**config.mk**
```make
export PLATFORM = asap7
export DESIGN_NAME = mem_port_arbiter_flat
export DESIGN_NICKNAME = d
export VERILOG_FILES = /design/src/rtl/mem_port_arbiter_pkg.sv /design/src/rtl/mem_port_arbiter_if.sv /design/src/rtl/mem_port_arbiter.sv /design/src/flat_wrapper.sv
export SDC_FILE = /design/constraint.sdc
export NUM_CORES = 1
export LEC_CHECK = 0
export BUFFER_PORTS_ARGS = -buffer_cell BUFx4_ASAP7_75t_R
export CAP_MARGIN = 0
export CORE_MARGIN = 1
export CORE_UTILIZATION = 49
export CORNER = BC
export DETAILED_ROUTE_END_ITERATION = 12
export PLACE_DENSITY_LB_ADDON = 0.1
export REMOVE_ABC_BUFFERS = 1
export SLEW_MARGIN = 20
export SYNTH_ARGS = -nofsm -noshare
export SYNTH_HDL_FRONTEND = slang
export SYNTH_SLANG_ARGS = --single-unit
```
**constraint.sdc**
```tcl
# times in ps, capacitances in fF
create_clock -name clk -period 250 [get_ports clk]
set_clock_uncertainty 10 [all_clocks]
set_input_delay 12.5 -clock clk [delete_from_list [all_inputs] [get_ports clk]]
set_output_delay 12.5 -clock clk [all_outputs]
set_load 0.5 [all_outputs]
```
**src/rtl/mem_port_arbiter_pkg.sv**
```systemverilog
// Shared pipeline definitions for the single-port memory arbiter.
// Holds the FSM state codes, the owner encoding and the default bus widths.
package mem_port_arbiter_pkg;

   localparam int ADDR_W_DEF = 12;
   localparam int DATA_W_DEF = 16;

   typedef logic [1:0] arb_state_t;

   localparam arb_state_t ST_IDLE   = 2'd0;
   localparam arb_state_t ST_ACCESS = 2'd1;
   localparam arb_state_t ST_WAIT   = 2'd2;
   localparam arb_state_t ST_RESP   = 2'd3;

   localparam logic OWN_IF = 1'b0;
   localparam logic OWN_DM = 1'b1;

endpackage

```
**src/rtl/mem_port_arbiter_if.sv**
```systemverilog
// Fetch, data-stage and memory-side signals of the arbiter, bundled together.
// The slave modport is the arbiter's view; master is the pipeline/memory side.
interface mem_port_arbiter_if
   import mem_port_arbiter_pkg::*;
#(
   parameter int ADDR_W = ADDR_W_DEF,
   parameter int DATA_W = DATA_W_DEF
);

   logic              if_req;
   logic [ADDR_W-1:0] if_addr;
   logic              if_flush;
   logic              if_ack;
   logic [DATA_W-1:0] if_rdata;
   logic              if_stall;

   logic              dm_req;
   logic              dm_we;
   logic [ADDR_W-1:0] dm_addr;
   logic [DATA_W-1:0] dm_wdata;
   logic              dm_ack;
   logic [DATA_W-1:0] dm_rdata;
   logic              dm_stall;

   logic              mem_rd;
   logic              mem_wr;
   logic [ADDR_W-1:0] mem_addr;
   logic [DATA_W-1:0] mem_wdata;
   logic [DATA_W-1:0] mem_rdata;

   modport slave (
      input  if_req, if_addr, if_flush,
      input  dm_req, dm_we, dm_addr, dm_wdata,
      input  mem_rdata,
      output if_ack, if_rdata, if_stall,
      output dm_ack, dm_rdata, dm_stall,
      output mem_rd, mem_wr, mem_addr, mem_wdata
   );

   modport master (
      output if_req, if_addr, if_flush,
      output dm_req, dm_we, dm_addr, dm_wdata,
      output mem_rdata,
      input  if_ack, if_rdata, if_stall,
      input  dm_ack, dm_rdata, dm_stall,
      input  mem_rd, mem_wr, mem_addr, mem_wdata
   );

endinterface

```
**src/rtl/mem_port_arbiter.sv**
```systemverilog
// Shares one single-port memory between instruction fetch and the data stage,
// one access at a time, data first with a bounded wait for a pending fetch.
module mem_port_arbiter
   import mem_port_arbiter_pkg::*;
#(
   parameter int ADDR_W     = ADDR_W_DEF,
   parameter int DATA_W     = DATA_W_DEF,
   parameter int STARVE_MAX = 3
) (
   input  logic               clk,
   input  logic               rst,
   mem_port_arbiter_if.slave  bus
);

   localparam int                CNT_W   = $clog2(STARVE_MAX + 1);
   localparam logic [CNT_W-1:0]  CNT_MAX = CNT_W'(STARVE_MAX);

   arb_state_t        state;
   logic              owner;
   logic              cmd_we;
   logic              flushed;
   logic [CNT_W-1:0]  starve_cnt;
   logic [ADDR_W-1:0] addr_q;
   logic [DATA_W-1:0] wdata_q;
   logic [DATA_W-1:0] if_rdata_q;
   logic [DATA_W-1:0] dm_rdata_q;

   logic grant_dm;
   logic grant_if;
   logic flush_seen;

   // Data wins unless fetch has already waited through STARVE_MAX data grants.
   always_comb begin
      grant_dm = bus.dm_req && !(bus.if_req && (starve_cnt == CNT_MAX));
      grant_if = bus.if_req && !grant_dm;
   end

   assign flush_seen = flushed || (bus.if_flush && (owner == OWN_IF));

   always_ff @(posedge clk) begin
      if (rst) begin
         state      <= ST_IDLE;
         owner      <= OWN_IF;
         cmd_we     <= 1'b0;
         flushed    <= 1'b0;
         starve_cnt <= '0;
         addr_q     <= '0;
         wdata_q    <= '0;
         if_rdata_q <= '0;
         dm_rdata_q <= '0;
      end else begin
         case (state)
            ST_IDLE: begin
               flushed <= 1'b0;
               if (!bus.if_req || grant_if)
                  starve_cnt <= '0;
               else if (grant_dm && (starve_cnt != CNT_MAX))
                  starve_cnt <= starve_cnt + CNT_W'(1);

               if (grant_dm) begin
                  owner   <= OWN_DM;
                  cmd_we  <= bus.dm_we;
                  addr_q  <= bus.dm_addr;
                  wdata_q <= bus.dm_wdata;
                  state   <= ST_ACCESS;
               end else if (grant_if) begin
                  owner  <= OWN_IF;
                  cmd_we <= 1'b0;
                  addr_q <= bus.if_addr;
                  state  <= ST_ACCESS;
               end
            end
            ST_ACCESS: begin
               if (flush_seen)
                  flushed <= 1'b1;
               state <= cmd_we ? ST_RESP : ST_WAIT;
            end
            ST_WAIT: begin
               // A cancelled fetch still finishes on the memory but leaves if_rdata alone.
               if (owner == OWN_DM)
                  dm_rdata_q <= bus.mem_rdata;
               else if (!flush_seen)
                  if_rdata_q <= bus.mem_rdata;
               if (flush_seen)
                  flushed <= 1'b1;
               state <= ST_RESP;
            end
            ST_RESP: state <= ST_IDLE;
            default: state <= ST_IDLE;
         endcase
      end
   end

   assign bus.mem_rd    = (state == ST_ACCESS) && !cmd_we;
   assign bus.mem_wr    = (state == ST_ACCESS) && cmd_we;
   assign bus.mem_addr  = addr_q;
   assign bus.mem_wdata = wdata_q;

   assign bus.if_ack   = (state == ST_RESP) && (owner == OWN_IF) && !flushed;
   assign bus.dm_ack   = (state == ST_RESP) && (owner == OWN_DM);
   assign bus.if_rdata = if_rdata_q;
   assign bus.dm_rdata = dm_rdata_q;
   assign bus.if_stall = bus.if_req && !bus.if_ack;
   assign bus.dm_stall = bus.dm_req && !bus.dm_ack;

endmodule

```
**src/flat_wrapper.sv**
```systemverilog
// flat-port wrapper written by rule: the top's interface ports become plain ports
module mem_port_arbiter_flat import mem_port_arbiter_pkg::*;
#(
   parameter int ADDR_W     = ADDR_W_DEF,
   parameter int DATA_W     = DATA_W_DEF,
   parameter int STARVE_MAX = 3
)
  (clk, rst, bus_if_req, bus_if_addr, bus_if_flush, bus_dm_req, bus_dm_we, bus_dm_addr, bus_dm_wdata, bus_mem_rdata, bus_if_ack, bus_if_rdata, bus_if_stall, bus_dm_ack, bus_dm_rdata, bus_dm_stall, bus_mem_rd, bus_mem_wr, bus_mem_addr, bus_mem_wdata);
  mem_port_arbiter_if #(.ADDR_W(ADDR_W), .DATA_W(DATA_W)) bus_i ();
  input  logic clk;
  input  logic rst;
  input wire logic [$bits(bus_i.if_req)-1:0] bus_if_req;
  input wire logic [$bits(bus_i.if_addr)-1:0] bus_if_addr;
  input wire logic [$bits(bus_i.if_flush)-1:0] bus_if_flush;
  input wire logic [$bits(bus_i.dm_req)-1:0] bus_dm_req;
  input wire logic [$bits(bus_i.dm_we)-1:0] bus_dm_we;
  input wire logic [$bits(bus_i.dm_addr)-1:0] bus_dm_addr;
  input wire logic [$bits(bus_i.dm_wdata)-1:0] bus_dm_wdata;
  input wire logic [$bits(bus_i.mem_rdata)-1:0] bus_mem_rdata;
  output wire logic [$bits(bus_i.if_ack)-1:0] bus_if_ack;
  output wire logic [$bits(bus_i.if_rdata)-1:0] bus_if_rdata;
  output wire logic [$bits(bus_i.if_stall)-1:0] bus_if_stall;
  output wire logic [$bits(bus_i.dm_ack)-1:0] bus_dm_ack;
  output wire logic [$bits(bus_i.dm_rdata)-1:0] bus_dm_rdata;
  output wire logic [$bits(bus_i.dm_stall)-1:0] bus_dm_stall;
  output wire logic [$bits(bus_i.mem_rd)-1:0] bus_mem_rd;
  output wire logic [$bits(bus_i.mem_wr)-1:0] bus_mem_wr;
  output wire logic [$bits(bus_i.mem_addr)-1:0] bus_mem_addr;
  output wire logic [$bits(bus_i.mem_wdata)-1:0] bus_mem_wdata;
  assign bus_i.if_req = bus_if_req;
  assign bus_i.if_addr = bus_if_addr;
  assign bus_i.if_flush = bus_if_flush;
  assign bus_i.dm_req = bus_dm_req;
  assign bus_i.dm_we = bus_dm_we;
  assign bus_i.dm_addr = bus_dm_addr;
  assign bus_i.dm_wdata = bus_dm_wdata;
  assign bus_i.mem_rdata = bus_mem_rdata;
  assign bus_if_ack = bus_i.if_ack;
  assign bus_if_rdata = bus_i.if_rdata;
  assign bus_if_stall = bus_i.if_stall;
  assign bus_dm_ack = bus_i.dm_ack;
  assign bus_dm_rdata = bus_i.dm_rdata;
  assign bus_dm_stall = bus_i.dm_stall;
  assign bus_mem_rd = bus_i.mem_rd;
  assign bus_mem_wr = bus_i.mem_wr;
  assign bus_mem_addr = bus_i.mem_addr;
  assign bus_mem_wdata = bus_i.mem_wdata;
  mem_port_arbiter #(.ADDR_W(ADDR_W), .DATA_W(DATA_W), .STARVE_MAX(STARVE_MAX)) u_core (.clk(clk), .rst(rst), .bus(bus_i));
endmodule
```
Word-level counts from Yosys, hierarchy flattened
Index checks and enable logic that the tools add are counted.
- muxes and demuxes: 13
- add/sub/neg operators: 1
- bitwise operators: 2
- reduce and logical (&&, ||, !) cells: 32
- equality and inequality tests: 7
- operators with widths (kind ; count):
    $mux 12 ; 2
    $logic_and 1x1->1 ; 12
    $reduce_and 2->1 ; 5
    $mux 2 ; 4
    $pmux 2 s4 ; 1
    $logic_not 1->1 ; 7
    $eq 2x2->1 const B ; 3
    $reduce_bool 2->1 ; 3
    $mux 1 ; 5
    $ne 3x1->1 const B ; 1
    $reduce_and 3->1 ; 1
    $add 2x1->2 const B ; 1
    $eq 2x1->1 const B ; 1
    $logic_not 2->1 ; 1
    $logic_or 1x1->1 ; 2
    $ne 2x1->1 const B ; 1
    $ne 2x2->1 const B ; 1
    $not 1->1 ; 2
    $pmux 1 s2 ; 1
    $reduce_or 2->1 ; 1
- output and inout port bits: 66
- input bits: 62
- bits in registers: 67
- word-level logic and storage cells: 64

Longest topological paths before layout
Gate-level depths: netlist (run 1).
- word-level depth: 9
- gate-level depth with buffers: 6
- depth with buffers taken out: 4

Worst setup path after synthesis (run 1)
No wires, ideal clock.
- path kind: register to register
- start point: register u_core.state[0]
- end point: register u_core.if_rdata_q[11] (netlist: u_core.bus.if_rdata[11])
- data arrival time: 153.0 ps
- library setup time: 15.2 ps
- path buffers: 1
- path slack: 71.8 ps
- stages on the path, launching flop included: 6
- clock period less this slack: 178.2 ps
- cells stage by stage: DFFHQNx1 -> INVx2 -> OR4x2 -> BUFx3 -> NAND2x1 -> OA211x2
- word-level cells in the longest chain between the ends: 2
- RTL lines (item ; RTL line ; text):
    start: declaration ; mem_port_arbiter.sv:18 ; arb_state_t state;
    start signal: assignment ; mem_port_arbiter.sv:76 ; state <= cmd_we ? ST_RESP : ST_WAIT;
    $eq 2x2->1 ; mem_port_arbiter.sv:52 ; case (state)
    $reduce_and 3->1 (no line) ; - ;
    end signal: assignment ; mem_port_arbiter.sv:83 ; if_rdata_q <= bus.mem_rdata;
    end: declaration ; mem_port_arbiter.sv:25 ; logic [DATA_W-1:0] if_rdata_q;
No other way between the ends.
A chain may end at the register's enable or synchronous reset.

Worst setup path after layout (run 1)
- start point: register u_core.state[0]
- end point: register u_core.if_rdata_q[0] (netlist: u_core.bus.if_rdata[0])
Same word-level chain as after synthesis.

==> flow_summary.toml, run 1 <==
[run_status]
status = "finished clean"

[clocking]
worstSkewPairLatency_ps = 45
cts_setup_buffers = 0
postCtsResizedCells = 0
clk_pin_slew_ps = 24
cts_tree = "done"
cts_buffer_depth = 2
numCtsBuffers = 9
htreeDepth = 3
clkSinkCount = 67
cts_hold_buf = 107
root_buffer = "BUFx2"

[routing]
vias_per_cell = 5.83
drtAntennaViolNets = 0
num_vias = 3768
wl_per_cell_um = 1.56
wl_um = 1010
drt_iter0_drc = 102
drc = 0
dr.pass1.iters = 3

[sta]
relSlewSlack_pct = 63.8
hold_viol_final = 0
fmax_ghz = 4.78
tns_ps = 0
tightest_slew_ps = 116
grt_setup_unrepaired = "no"
drv_slew = 0
period_needed_ps = 209
min_period_over_period_pct = 83.6
setup_violations = 0

[logic_synthesis]
yosysSeqAreaShare_pct = 46.1
synth-seq-cells = 67
yosys_warnings = 1
avgSynthCellArea_um2 = 0.127
synthArstFlopShare_pct = 0
netlist_area_um2 = 42.4
synthTopCellsByCount = "DFFHQNx1 (67), INVx1 (64), NAND2x1 (49), OA211x2 (49), OR3x1 (26)"
synth_ff_type = "DFFHQNx1"
yosys.area.top_type = "DFFHQNx1"
yosysMostFrequentCell = "DFFHQNx1"
ys_types = 23
synth.area.top_cells = "DFFHQNx1 (46%), OA211x2 (13%), NAND2x1 (10%)"
synth_top_cell_area_share_pct = 46.1
synthCells = 335

[critical_path]
critical_path.slowest_cell = "OR4x2"
path_buf_inv = 1
path_cells = "INVx2 -> OR4x2 -> NAND2x1 -> OA211x2"
critPathLaunchType = "register"
max_stage_delay_ps = 68
critical_path.endpoint_type = "register"
cp_top_family = "simple AND/OR/NAND/NOR gates"
worstPathArrival_ps = 236
crit_required_ps = 276
critPathMaxFanout = 32
crit_type = "register to register"

[final_layout]
num_antenna_cells = 0
drive_above_1_share_pct = 58.8
syn_to_final_growth_pct = 55.0
fill_cells = 411
nNetsFinal = 636
seq_area_um2 = 19.5
multi_input_area_um2 = 17.9
postLayoutCoreUtil_pct = 77.5

[job]
maxCapViolCount = 0

[floorplan]
boundaryPins = 128
die_y_um = 11.3
coreArea_um2 = 84.8
fp.dieArea_um2 = 128
start_util_pct = 50.0
fp-row-count = 34
dieWidth_um = 11.3

[global_routing]
grt_pass1_wl_um = 1600
grt_start_max_net_pins = 47
grt.total_usage_pct = 9.75
grt_pass1_vias = 3716
grt-ovfl-total = 0

[pwr]
power.total_mw = 1.04
ir_drop_uv = 4350
power.density_nw_per_um2 = 15800
p_leak_nw = 41.9

[place]
routabilityCongestion = 0.530
io_buffers = 127
hpwl_um = 635

[worst_hold_path]
min_path_type = "input pin to register"
[final cells by class]
type | instances | share of cell area [%]
inverters | 65 | 4.35
clock inverters | 1 | 0.111
well taps | 68 | 3.02
clock buffers | 14 | 1.93
repair buffers | 251 | 33.7
multi-input cells | 180 | 27.2
flip-flops and latches | 67 | 29.7
[registers in the layout (all words and copies together), names as in the netlist]
register / cells
u_core.bus.dm_rdata: 16
u_core.bus.if_rdata: 16
u_core.bus.mem_wdata: 16
u_core.bus.mem_addr: 12
u_core.starve_cnt: 2
u_core.state: 2
u_core.cmd_we: 1
u_core.flushed: 1
u_core.owner: 1
[kinds of logic after synthesis]
logic type,Yosys count,synth area share (%)
AOI/OAI and AO/OA,73,19.5
xor gates and xnor gates,1,0.378
buffers and inverters,88,11.7
DFF,67,46.1
and+or+nand+nor,106,22.3
[layer usage]
layer	vias up	GRT usage (%)	routed length, um
M1	1569	-	-
M2	1885	19.6	350
M3	234	19.2	486
M4	80	4.78	109
M5	0	4.36	64
M6	0	0	0
M7	-	0	0
[worst paths after layout]
check	end	startpoint	cells after the start	slack, ps
max	u_core.bus.if_rdata[0]	u_core.state[0]	4	41
min	u_core.bus.mem_addr[5]	bus_dm_addr[5]	4	1
max reg2reg	u_core.bus.if_rdata[0]	u_core.state[0]	4	41
min reg2reg	u_core.starve_cnt[1]	u_core.starve_cnt[1]	2	37
[report_power, final]
part | switching [mW] | internal, mW
clock | 0.141 | 0.106
combinational | 0.110 | 0.197
sequential | 0.0258 | 0.458
total | 0.277 | 0.761
[through the flow]
stage               cells  hold WS, ps  setup slack (ps)  instance area (um2)
CTS                   633        -8.65              45.0                 64.8
floorplan             312        -1.16              33.2                 40.3
global route          646        0.483              36.3                 65.7
finish                646         1.00              40.9                 65.7
detailed placement    511         17.5              43.5                 55.6
global placement      511         17.6              48.0                 55.6
[cells in the final DEF (no fill, tap or decap)]
cell type and instances:
NOR2x1 6, OAI21x1 2, OR3x1 26, NAND2x2 1
BUFx4f 2, OA211x2 49, AO211x2 1, AND5x1 1
BUFx4 127, DFFHQNx1 67, OR4x2 1, BUFx3 3
AOI21x1 1, BUFx12 1, AND2x4 1, AND3x1 18
INVx1 64, INVx3 1, NAND2x1 49, XOR2x2 1
AND2x2 2, INVx2 1, OA21x2 16, OR2x2 1
AO21x1 4, BUFx2 131, BUFx6f 1
[worst min-delay path: stages]
cell and delay (ps):
BUFx4 15, OR3x1 18, AND3x1 11, BUFx2 12
No activity file was read; power rests on OpenSTA's default activity.
==> inputs of run 2 (changes only) <==
- CORE_UTILIZATION: 49 -> 45
- clock period: 250 -> 190 ps (I/O delays scaled with it)
==> flow_summary.toml, run 2 (same netlist as run 1, synthesis figures left out) <==
[final_layout]
num_antenna_cells = 0
drive_above_1_share_pct = 61.6
final_cell_mix = "BUFx2 (158), BUFx4 (125), DFFHQNx1 (66), INVx1 (64)"
postLayoutCoreUtil_pct = 76.3
seq_area_um2 = 19.6
nNetsFinal = 674
layout_commonest_cell = "BUFx2"
syn_to_final_growth_pct = 64.5
multi_input_area_um2 = 18.2
fill_cells = 430

[place]
io_buffers = 127
routabilityCongestion = 0.519
hpwl_um = 640
place_ws_ps = 6.48

[floorplan]
coreArea_um2 = 91.3
fp.dieArea_um2 = 137
start_util_pct = 46.4
fp-row-count = 35
die_y_um = 11.7
boundaryPins = 128
dieWidth_um = 11.7

[critical_path]
critical_path.slowest_cell = "DFFHQNx1"
critPathMaxFanout = 25
worstPathArrival_ps = 216
critical_path.endpoint_type = "register"
crit_type = "register to register"
cp_top_family = "flip-flops"
max_stage_delay_ps = 52
crit_required_ps = 219
critPathLaunchType = "register"
path_buf_inv = 2
path_cells = "NOR2x1 -> AO211x2 -> BUFx6f -> NAND2x1 -> OA211x2 -> BUFx2"

[job]
maxCapViolCount = 0

[clocking]
root_buffer = "BUFx2"
cts_buffer_depth = 2
clkSinkCount = 67
numCtsBuffers = 9
cts_tree = "done"
htreeDepth = 3
worstSkewPairLatency_ps = 45
clk_pin_slew_ps = 27

[sta]
tightest_slew_ps = 76.7
fmax_ghz = 5.35
drv_slew = 0
min_period_over_period_pct = 98.4
period_needed_ps = 187
tns_ps = 0
setup_violations = 0
grt_setup_unrepaired = "no"
hold_viol_final = 0
fin_ws_ps = 3.12
relSlewSlack_pct = 76.0

[routing]
drt_iter0_drc = 68
wl_um = 1040
vias_per_cell = 5.75
drtAntennaViolNets = 0
num_vias = 3950
top_layer = "M5"
dr.pass1.iters = 3
route.m3.wl_um = 502
drc = 0
wl_m4_um = 99
wl_m2_um = 369
wl_per_cell_um = 1.52

[global_routing]
grt_pass1_vias = 3799
grt-ovfl-total = 0
grt.total_usage_pct = 8.85
grt_pass1_wl_um = 1600
grt_start_max_net_pins = 51

[run_status]
status = "finished clean"

[pwr]
power.density_nw_per_um2 = 21300
ir_drop_uv = 8820
p_leak_nw = 45.7

[worst_hold_path]
min_path_type = "input pin to register"
[run 2: cell count changes in the layout (fill, tap and decap cells not counted), sizes merged]
cell   delta
INV       +1
OAI21     +1
BUF      +37
[run 2: power breakdown]
part,internal (mW),switching [mW],total [mW]
clock network,0.222,0.195,0.418
registers,0.604,0.0302,0.634
logic,0.278,0.157,0.435
total,1.10,0.382,1.49
[run 2: tightest hold or removal path, delay by kind of cell]
kind,cells,cell delay [ps]
buffers and inverters,3,41
AO/OA/AOI/OAI,1,21
[run 2: path summary, 6_finish.rpt]
path | start | to | slack [ps] | cells after the start
setup / recovery | u_core.starve_cnt[0] | u_core.bus.mem_wdata[0] | 3 | 6
hold / removal | bus_mem_rdata[7] | u_core.bus.dm_rdata[7] | 2 | 4
hold reg to reg | u_core.starve_cnt[1] | u_core.starve_cnt[1] | 37 | 2
setup reg to reg | u_core.starve_cnt[0] | u_core.bus.mem_wdata[0] | 3 | 6
[run 2: what timing repair did]
action / 4_1_cts / 5_1_grt
pin swaps: 0 / 2
hold buffers: 108 / 39
cloned: 0 / 1
gates resized for setup: 1 / 6
setup buffers: 2 / 2
hold endpoints to repair: 66 / 31
endpoints found under the setup margin: 1 / 8
[run 2: layout make-up]
| cell class | instances | area share (%) |
|---|---|---|
| Timing Repair Buffer | 288 | 36.3 |
| Multi-Input combinational cell | 181 | 26.0 |
| Tap cell | 70 | 2.93 |
| Clock buffer | 14 | 2.45 |
| Inverter | 65 | 4.10 |
| Clock inverter | 2 | 0.209 |
| Sequential cell | 67 | 28.0 |
[run 2: routing by layer]
| metal | vias up | global-route usage, % |
|---|---|---|
| M1 | 1648 | - |
| M2 | 2000 | 18.3 |
| M3 | 222 | 17.0 |
| M4 | 80 | 4.00 |
| M5 | 0 | 4.29 |
| M6 | 0 | 0 |
| M7 | - | 0 |
[run 2: metrics by stage]
step	instance area, um2	instances	total power [mW]	hold WS (ps)
after floorplan	40.3	312	0.847	-4.16
after global placement	56.4	519	1.00	14.6
after detailed placement	56.4	519	1.01	14.8
after CTS	66.3	645	1.46	-16.9
after global routing	69.7	687	1.53	0.110
final	69.7	687	1.49	1.82
==> inputs of run 3 (changes only) <==
- BUFFER_PORTS_ARGS: -buffer_cell BUFx4_ASAP7_75t_R -> unset
- CORE_UTILIZATION: 45 -> 49
- DONT_BUFFER_PORTS: unset -> 1
==> flow_summary.toml, run 3 (same netlist as run 1, synthesis figures left out) <==
[sta]
timing.hold.ws_ps = -21.4
period_needed_ps = 188
min_period_over_period_pct = 98.8
tightest_slew_ps = 117
fmax_ghz = 5.32
setup_violations = 0
drv_slew = 0
hold_viol_final = 14
relSlewSlack_pct = 63.6

[run_status]
status = "finished, violations left"
violations = "hold timing"

[place]
io_buffers = 0
hpwl_um = 573
routabilityCongestion = 0.525
placed_area_um2 = 43.5

[global_routing]
grt-ovfl-total = 0
grt_pass1_vias = 3344
grt_start_max_net_pins = 35
grt_pass1_wl_um = 1400
grt.total_usage_pct = 8.58

[critical_path]
crit_type = "register to register"
crit_required_ps = 218
critPathMaxFanout = 32
worstPathArrival_ps = 216
critical_path.endpoint_type = "register"
r2r_cells = 6
critPathLaunchType = "register"

[pwr]
p_leak_nw = 37.9
power.total_mw = 1.42
power.density_nw_per_um2 = 23400
ir_drop_uv = 7950

[final_layout]
drive_above_1_share_pct = 56.8
num_antenna_cells = 0
nNetsFinal = 603
layout_commonest_cell = "BUFx2"
final_cell_mix = "BUFx2 (215), DFFHQNx1 (65), INVx1 (64), NAND2x1 (49), OA211x2 (49)"
final_cell_area_um2 = 60.8
syn_to_final_growth_pct = 43.4

[floorplan]
coreArea_um2 = 84.8
die_y_um = 11.3
start_util_pct = 50.0
fp.dieArea_um2 = 128
boundaryPins = 128
dieWidth_um = 11.3
fp-row-count = 34

[worst_hold_path]
min_path_type = "input pin to register"
whs_path_depth = 3

[clocking]
clk_pin_slew_ps = 26
cts_buffer_depth = 2
worstSkewPairLatency_ps = 45
root_buffer = "BUFx2"
clkSinkCount = 67
numCtsBuffers = 9
cts_tree = "done"
htreeDepth = 3

[routing]
wl_per_cell_um = 1.67
num_vias = 3751
drtAntennaViolNets = 0
drt_iter0_drc = 87
wl_um = 1020
dr.pass1.iters = 4
drc = 0
vias_per_cell = 6.11

[job]
maxCapViolCount = 0
## run 3: what timing repair did
item / CTS / global route
hold endpoints to repair: 66 / 46
gates resized for setup: 1 / 2
endpoints found under the setup margin: 1 / 13
cloned: 0 / 0
setup buffers: 2 / 1
hold buffers: 101 / 103
## run 3: where the power goes
part / internal, mW / leakage [nW] / switching, mW / total (mW)
registers: 0.604 / 11.0 / 0.0296 / 0.633
clock network: 0.266 / 1.76 / 0.193 / 0.459
logic: 0.190 / 25.2 / 0.142 / 0.332
total: 1.06 / 37.9 / 0.365 / 1.42
## run 3: final cells by class
class,count,area [um2]
well taps,68,1.98
flip-flops and latches,67,19.6
clock inverters,1,0.0729
inverters,65,2.86
repair buffers,218,16.4
clock buffers,15,2.03
multi-input cells,180,17.9
fillers,411,24.0
## run 3: metal layers
metal  GRT usage [%]  vias up  wire length (um)
M2              16.5     1907               344
M3              16.8      259               506
M7                 0        -                 0
M4              4.65       81               105
M5              4.46        0                66
M6                 0        0                 0
M1                 -     1504                 -
## run 3: final timing paths
path	from	end	slack, ps
min reg2reg	u_core.bus.dm_rdata[0]	u_core.bus.dm_rdata[0]	47
max	u_core.state[1]	u_core.bus.if_rdata[6]	2
max reg2reg	u_core.state[1]	u_core.bus.if_rdata[6]	2
min	bus_dm_addr[0]	u_core.bus.mem_addr[0]	-21
## run 3: critical path, cell delays in order (launching register included)
cell and delay (ps):
DFFHQNx2 47, BUFx3 18, OR4x2 30, BUFx10 22, NAND2x1 12, OA211x2 20, BUFx2 13
## run 3: stage by stage
| stage | std cells | TNS, ps | worst slack, ps | util, % |
|---|---|---|---|---|
| 6_report | 614 | 0 | 2.21 | 71.7 |
| 5_1_grt | 614 | -2.45 | -1.41 | 71.7 |
| 4_1_cts | 510 | 0 | 2.20 | 62.7 |
| 3_5_place_dp | 391 | 0 | 5.80 | 51.3 |
| 3_3_place_gp | 391 | 0 | 7.82 | 51.3 |
| 2_1_floorplan | 312 | -526 | -26.8 | - |
